<file path="config.mk">
export PLATFORM = ihp-sg13g2
export DESIGN_NAME = roic_spi_target
export DESIGN_NICKNAME = d
export VERILOG_FILES = /design/src/rtl/roic_spi_target.sv
export SDC_FILE = /design/constraint.sdc
export NUM_CORES = 1
export LEC_CHECK = 0
export ABC_AREA = 1
export BUFFER_PORTS_ARGS = -buffer_cell sg13g2_buf_1
export CORE_MARGIN = 24
export CORE_UTILIZATION = 50
export CTS_CLUSTER_SIZE = 7
export DETAILED_ROUTE_END_ITERATION = 10
export GPL_TIMING_DRIVEN = 0
export MAX_ROUTING_LAYER = Metal4
export PLACE_DENSITY = 0.84
export SLEW_MARGIN = 20
export SYNTH_ARGS = -nofsm -noshare
export SYNTH_HDL_FRONTEND = slang
export SYNTH_SLANG_ARGS = --single-unit
</file>
<file path="constraint.sdc">
create_clock -name clk -period 7.24 [get_ports clk]
set_clock_uncertainty 0.2 [all_clocks]
set_input_delay 0.362 -clock clk [delete_from_list [all_inputs] [get_ports clk]]
set_output_delay 0.362 -clock clk [all_outputs]
set_load 0.02 [all_outputs]
</file>
<file path="src/rtl/roic_spi_target.sv">
// SPI register target for the ROIC control bus: 24-bit frames (8-bit address, 16-bit data).
// Optional serial readback is enabled by defining ROIC_SPI_TARGET_READBACK_EN.
module roic_spi_target #(
  parameter int NUM_REGS    = 16,
  parameter int SYNC_STAGES = 2
) (
  input  logic                    clk,
  input  logic                    reset,
  input  logic                    spi_sclk,
  input  logic                    spi_sen,
  input  logic                    spi_sdata,
  output logic                    spi_sdout,
  output logic [16*NUM_REGS-1:0]  regs,
  output logic                    wr_stb,
  output logic [7:0]              wr_addr,
  output logic [15:0]             wr_data,
  output logic                    frame_err
);

  localparam int AW = (NUM_REGS > 1) ? $clog2(NUM_REGS) : 1;

  localparam logic [1:0] IDLE  = 2'd0;
  localparam logic [1:0] SHIFT = 2'd1;
  localparam logic [1:0] FULL  = 2'd2;

  logic [SYNC_STAGES-1:0] sclk_sync;
  logic [SYNC_STAGES-1:0] sen_sync;
  logic [SYNC_STAGES-1:0] sdata_sync;
  logic                   sclk_s;
  logic                   sen_s;
  logic                   sdata_s;
  logic                   sclk_prev;
  logic                   sen_prev;
  logic                   sclk_rise;
  logic                   sen_fall;
  logic                   sen_rise;
  logic [1:0]             settle;
  logic                   armed;

  logic [1:0]             state;
  logic [4:0]             cnt;
  logic [23:0]            shreg;
  logic                   overrun;
  logic [15:0]            mem [NUM_REGS];
  logic [7:0]             f_addr;
  logic [15:0]            f_data;
  logic                   read_mode;
  logic                   in_range;
  logic                   wr_ok;
  logic                   commit;

  // Input synchronizers, reset to the idle bus levels
  always_ff @(posedge clk or posedge reset) begin
    if (reset) begin
      sclk_sync  <= '0;
      sen_sync   <= '1;
      sdata_sync <= '0;
      sclk_prev  <= 1'b0;
      sen_prev   <= 1'b1;
    end else begin
      sclk_sync  <= {sclk_sync[SYNC_STAGES-2:0], spi_sclk};
      sen_sync   <= {sen_sync[SYNC_STAGES-2:0], spi_sen};
      sdata_sync <= {sdata_sync[SYNC_STAGES-2:0], spi_sdata};
      sclk_prev  <= sclk_s;
      sen_prev   <= sen_s;
    end
  end

  assign sclk_s    = sclk_sync[SYNC_STAGES-1];
  assign sen_s     = sen_sync[SYNC_STAGES-1];
  assign sdata_s   = sdata_sync[SYNC_STAGES-1];
  assign sclk_rise = sclk_s & ~sclk_prev;
  assign sen_fall  = ~sen_s & sen_prev;
  assign sen_rise  = sen_s & ~sen_prev;

  // A frame interrupted by reset must not be picked up mid-way: frames are
  // only accepted after a real (post-flush) SEN-high sample has been seen.
  always_ff @(posedge clk or posedge reset) begin
    if (reset) begin
      settle <= 2'd0;
      armed  <= 1'b0;
    end else if (settle != 2'(SYNC_STAGES)) begin
      settle <= settle + 2'd1;
    end else if (sen_s) begin
      armed <= 1'b1;
    end
  end

  assign f_addr    = shreg[23:16];
  assign f_data    = shreg[15:0];
  assign read_mode = mem[0][1];
  assign in_range  = (int'(f_addr) < NUM_REGS);
  assign wr_ok     = in_range && (!read_mode || (f_addr == 8'h00));
  assign commit    = (state == FULL) && sen_rise && !overrun;

  // Frame FSM
  always_ff @(posedge clk or posedge reset) begin
    if (reset) begin
      state     <= IDLE;
      cnt       <= 5'd0;
      shreg     <= 24'd0;
      overrun   <= 1'b0;
      wr_stb    <= 1'b0;
      wr_addr   <= 8'd0;
      wr_data   <= 16'd0;
      frame_err <= 1'b0;
    end else begin
      wr_stb    <= commit;
      frame_err <= 1'b0;
      if (commit) begin
        wr_addr <= f_addr;
        wr_data <= f_data;
      end
      case (state)
        IDLE: begin
          if (armed && sen_fall) begin
            state   <= SHIFT;
            cnt     <= 5'd0;
            shreg   <= 24'd0;
            overrun <= 1'b0;
          end
        end
        SHIFT: begin
          if (sen_rise) begin
            frame_err <= 1'b1;
            state     <= IDLE;
          end else if (sclk_rise) begin
            shreg <= {shreg[22:0], sdata_s};
            cnt   <= cnt + 5'd1;
            if (cnt == 5'd23) state <= FULL;
          end
        end
        FULL: begin
          if (sen_rise) begin
            frame_err <= overrun;
            state     <= IDLE;
          end else if (sclk_rise) begin
            overrun <= 1'b1;
          end
        end
        default: state <= IDLE;
      endcase
    end
  end

  // Register file
  always_ff @(posedge clk or posedge reset) begin
    if (reset) begin
      for (int i = 0; i < NUM_REGS; i++) mem[i] <= 16'd0;
    end else if (commit && wr_ok) begin
      mem[f_addr[AW-1:0]] <= f_data;
    end
  end

  for (genvar g = 0; g < NUM_REGS; g++) begin : g_flat
    assign regs[16*g +: 16] = mem[g];
  end

`ifdef ROIC_SPI_TARGET_READBACK_EN
  logic        sclk_fall;
  logic [15:0] rd_word;
  logic [15:0] rd_shift;
  logic        sdout_q;

  assign sclk_fall = ~sclk_s & sclk_prev;

  // After 8 bits the address byte sits in shreg[7:0]
  always_comb begin
    rd_word = 16'd0;
    if (int'(shreg[7:0]) < NUM_REGS) rd_word = mem[shreg[AW-1:0]];
  end

  always_ff @(posedge clk or posedge reset) begin
    if (reset) begin
      rd_shift <= 16'd0;
      sdout_q  <= 1'b0;
    end else if (state == IDLE) begin
      sdout_q <= 1'b0;
    end else if (sclk_fall) begin
      if (state == SHIFT && cnt == 5'd8) begin
        sdout_q  <= rd_word[15];
        rd_shift <= {rd_word[14:0], 1'b0};
      end else if (state == SHIFT && cnt > 5'd8) begin
        sdout_q  <= rd_shift[15];
        rd_shift <= {rd_shift[14:0], 1'b0};
      end else begin
        sdout_q <= 1'b0;
      end
    end
  end

  assign spi_sdout = sdout_q & read_mode & ~sen_s;
`else
  assign spi_sdout = 1'b0;
`endif

endmodule

</file>
==> summary.txt <==
Setup path
  • Data required time of the worst path: between 7 and 8 ns
  • Crit path DAT: between 2 and 3 ns
  • Crit start category: register
  • R2R setup slack: 4.64 ns
  • Worst reg2reg path endpoint: regs[79]$_DFFE_PP0P_
  • Critical Path End: regs[79]$_DFFE_PP0P_
  • CP max-delay cell: buf_1
  • Crit path max-delay family: buffers and inverters
  • Levels on crit path: 15
  • Worst Setup SP: shreg[19]$_DFFE_PP0P_
  • Origin of the critical flop-to-flop path: shreg[19]$_DFFE_PP0P_
  • Max FO, Critical Path: 8
  • Critical Path Most Common Cell: buf_1
  • Largest stage delay on the critical path: approximately 0.34 ns
  • Buf/Inv on CP: 8
  • Worst path cell trace: buf_4 -> buf_1 -> nor2_2 -> nand2_2 -> nand2_1 -> nand2_1 -> nor3_2 -> buf_8 -> buf_1 -> buf_8 -> buf_1 -> buf_8 -> buf_1 -> nand4_1 -> nand2_1
  • WS Path Type: register to register
  • Crit end category: register
  • Worst-case reg-to-reg path depth: 15

Floorplan
  • Rows: 59
  • Well-Tap Cells: 0
  • Ports: roughly 290
  • Initial Utilization: 51.2%
  • Core area: about 51000 um^2
  • Die H: 276 um
  • Die area: about 76000 um^2
  • Die width: between 200 and 300 um

Placement
  • IO Port Bufs: approximately 290
  • Routability Congestion: 0.709
  • Post-detail-place hpwl: approximately 57000 um
  • Dpl cells: roughly 1900

Final layout
  • Final Non-Filler Cells: a little under 2000
  • Fill cell count: about 2500
  • Layout area overhead: 22.3%
  • Multi-input gate area: 8100 um^2
  • Share of layout cells above drive strength 1: a little over an eighth
  • Antenna diodes: 0
  • Seq. cell area: 15900 um^2
  • Final nets: between 1500 and 2000

Global route
  • Vias in the first global route: 12800
  • First-pass GRT wire length: between 100000 and 150000 um
  • Pin count of the biggest net entering global routing: 9
  • GR Util Metal2: 29.7%
  • Initial antenna violation count: 0
  • Metal3 Usage GRT: between 10% and 20%
  • Tot GR Track Use: ~17%
  • Final global-route overflow total: 0
  • Busiest metal layer after global routing: Metal2
  • Metal4 GRT Util: 1.84%

Yosys
  • Count leader, synth: nand2_1
  • Share of the synthesized area in the top cell type: around 60%
  • Synth cell count leaders: nand2_1 (455), dfrbpq_1 (325), nand4_1 (128), nand3_1 (123), nand2_2 (119)
  • FF+latch count, synth: ~330
  • Synthesized net count: 1445
  • Synth Cell Area: approximately 26000 um^2
  • Ys Warns: 1
  • Yosys top cell by area: dfrbpq_1
  • Synth Instances: about 1400
  • Top cells by area, synth: dfrbpq_1 (61%), nand2_1 (13%), nand4_1 (5.4%)
  • Post-synth top flop: dfrbpq_1
  • Synth cell types: 24
  • Average cell area after synthesis: roughly 18 um^2
  • Sequential area share after synthesis: between 60% and 70%

Drt
  • 1st-pass router iterations: 5
  • Routed vias/inst: roughly 6.6
  • 1st-iter DRT viols: 940
  • Routed via count: 13000
  • DR WL/cell: 37.5 um
  • Routed Antenna Nets: 0
  • Wirelength, routed: between 70000 and 80000 um
  • DRC: 0

Clocking
  • CTS tree: done
  • Clock Path Buffers: 3
  • Clk pin slew, worst setup/hold paths: about 0.03 ns
  • CTS sink count: 325
  • Cts bufs inserted: between 50 and 60
  • H-tree depth: 3
  • Root Buffer: buf_8
  • Clock Latency Late Sink: roughly 0.32 ns

Timing
  • Final hold slack: about 0.011 ns
  • Final setup vio count: 0
  • Fmax: ~380 MHz
  • Slew headroom: between 80% and 90%
  • Max-fanout violation count: 0
  • Fin. Hold Viols: 0
  • Slew at the pin closest to its max-slew limit: between 0.4 and 0.5 ns
  • Slew Limit Fails: 0
  • Final min period: about 2.6 ns
  • Final period util: 35.9%
  • RSZ-0062 raised after global routing: false

Job
  • Max cap viols: 0

Power and ir drop
  • VDD IR-drop max: approximately 0.0020 V
  • Cell Pwr Density: 133 nW/um^2
  • LEAKAGE: between 1000 and 1500 nW

Hold path
  • Worst Hold Class: register to register

Run status
  • Outcome: completed
layout make-up:
type                            instances  area share, %
Buffer                                143           5.62
Clock buffer                           57           7.50
Clock inverter                          1         0.0342
Inverter                               40          0.701
Multi-Input combinational cell        931           25.4
Sequential cell                       325           50.0
Tie cell                                1         0.0228
Timing Repair Buffer                  462           10.7
placed cells by master, fill, tap and decap left out, types with 2 or more instances in the layout:
cell and instances:
buf_4 15, inv_1 37, buf_16 48, buf_2 12
dfrbpq_1 325, inv_2 3, a21oi_1 2, nand2b_1 6
dlygate4sd3_1 6, buf_1 534, o21ai_1 74, nand3_1 123
nand2_1 455, nand2_2 119, buf_8 47, nor2_1 10
nand4_1 128, nor2_2 7
worst min-delay path by stage:
| stage | startpoint | endpoint | slack, ns | cells after the start |
|---|---|---|---|---|
| 5_1_grt | sclk_sync[1]$_DFF_PP0_ | sclk_prev$_DFF_PP0_ | 0.02 | 0 |
| 2_1_floorplan | sclk_sync[0]$_DFF_PP0_ | sclk_sync[1]$_DFF_PP0_ | -0.02 | 0 |
| 3_3_place_gp | sdata_sync[0]$_DFF_PP0_ | sdata_sync[1]$_DFF_PP0_ | -0.01 | 0 |
| 4_1_cts | sclk_sync[1]$_DFF_PP0_ | sclk_prev$_DFF_PP0_ | 0.01 | 0 |
| 6_report | sclk_sync[1]$_DFF_PP0_ | sclk_prev$_DFF_PP0_ | 0.01 | 0 |
| 3_5_place_dp | sen_sync[0]$_DFF_PP1_ | sen_sync[1]$_DFF_PP1_ | -0.02 | 0 |
registers in the layout, summed over array words and instances (netlist names), 2 cells and up:
signal	flops
sen_sync	2
sclk_sync	2
cnt	5
state	2
wr_data	16
sdata_sync	2
settle	2
shreg	24
regs	256
wr_addr	8
kinds of logic after synthesis:
group | count (synthesis) | synth area share (%)
compound gates | 77 | 2.70
flops | 325 | 61.1
simple gates | 852 | 28.3
buf+inv | 183 | 7.73
other cells | 1 | 0.0279
xor+xnor | 2 | 0.111
metrics by stage:
| stage | setup WS [ns] | cell area [um^2] | total power (W) | util [%] | setup TNS, ns |
|---|---|---|---|---|---|
| 2_1_floorplan | 0.994 | 26000 | 0.00262 | - | 0 |
| 3_5_place_dp | 4.72 | 29300 | 0.00265 | 57.7 | 0 |
| 3_3_place_gp | -0.985 | 28100 | 0.00268 | 55.3 | -273.52 |
| 6_report | 4.64 | 31800 | 0.00423 | 62.6 | 0 |
| 5_1_grt | 4.51 | 31800 | 0.00430 | 62.6 | 0 |
| 4_1_cts | 4.68 | 31800 | 0.00422 | 62.6 | 0 |
routing by layer:
metal / vias to the layer above / share of wire (%) / routed length (um)
Metal5: - / 0 / 0
Metal4: 0 / 9.2 / 6760
Metal3: 691 / 44 / 32300
Metal2: 6226 / 47 / 34500
Metal1: 6039 / - / -
report_power, final:
group / switching [W] / internal (W)
registers: 0.00000960 / 0.00246
clock network: 0.000542 / 0.00105
logic: 0.000121 / 0.0000423
total: 0.000673 / 0.00356
timing repair:
item / CTS / global route
resized for setup: 0 / 0
hold endpoints to repair: 6 / 0
setup endpoints to repair: 0 / 0
setup buffers: 0 / 0
hold buffers: 6 / 0
No activity file was read; power rests on OpenSTA's default activity.
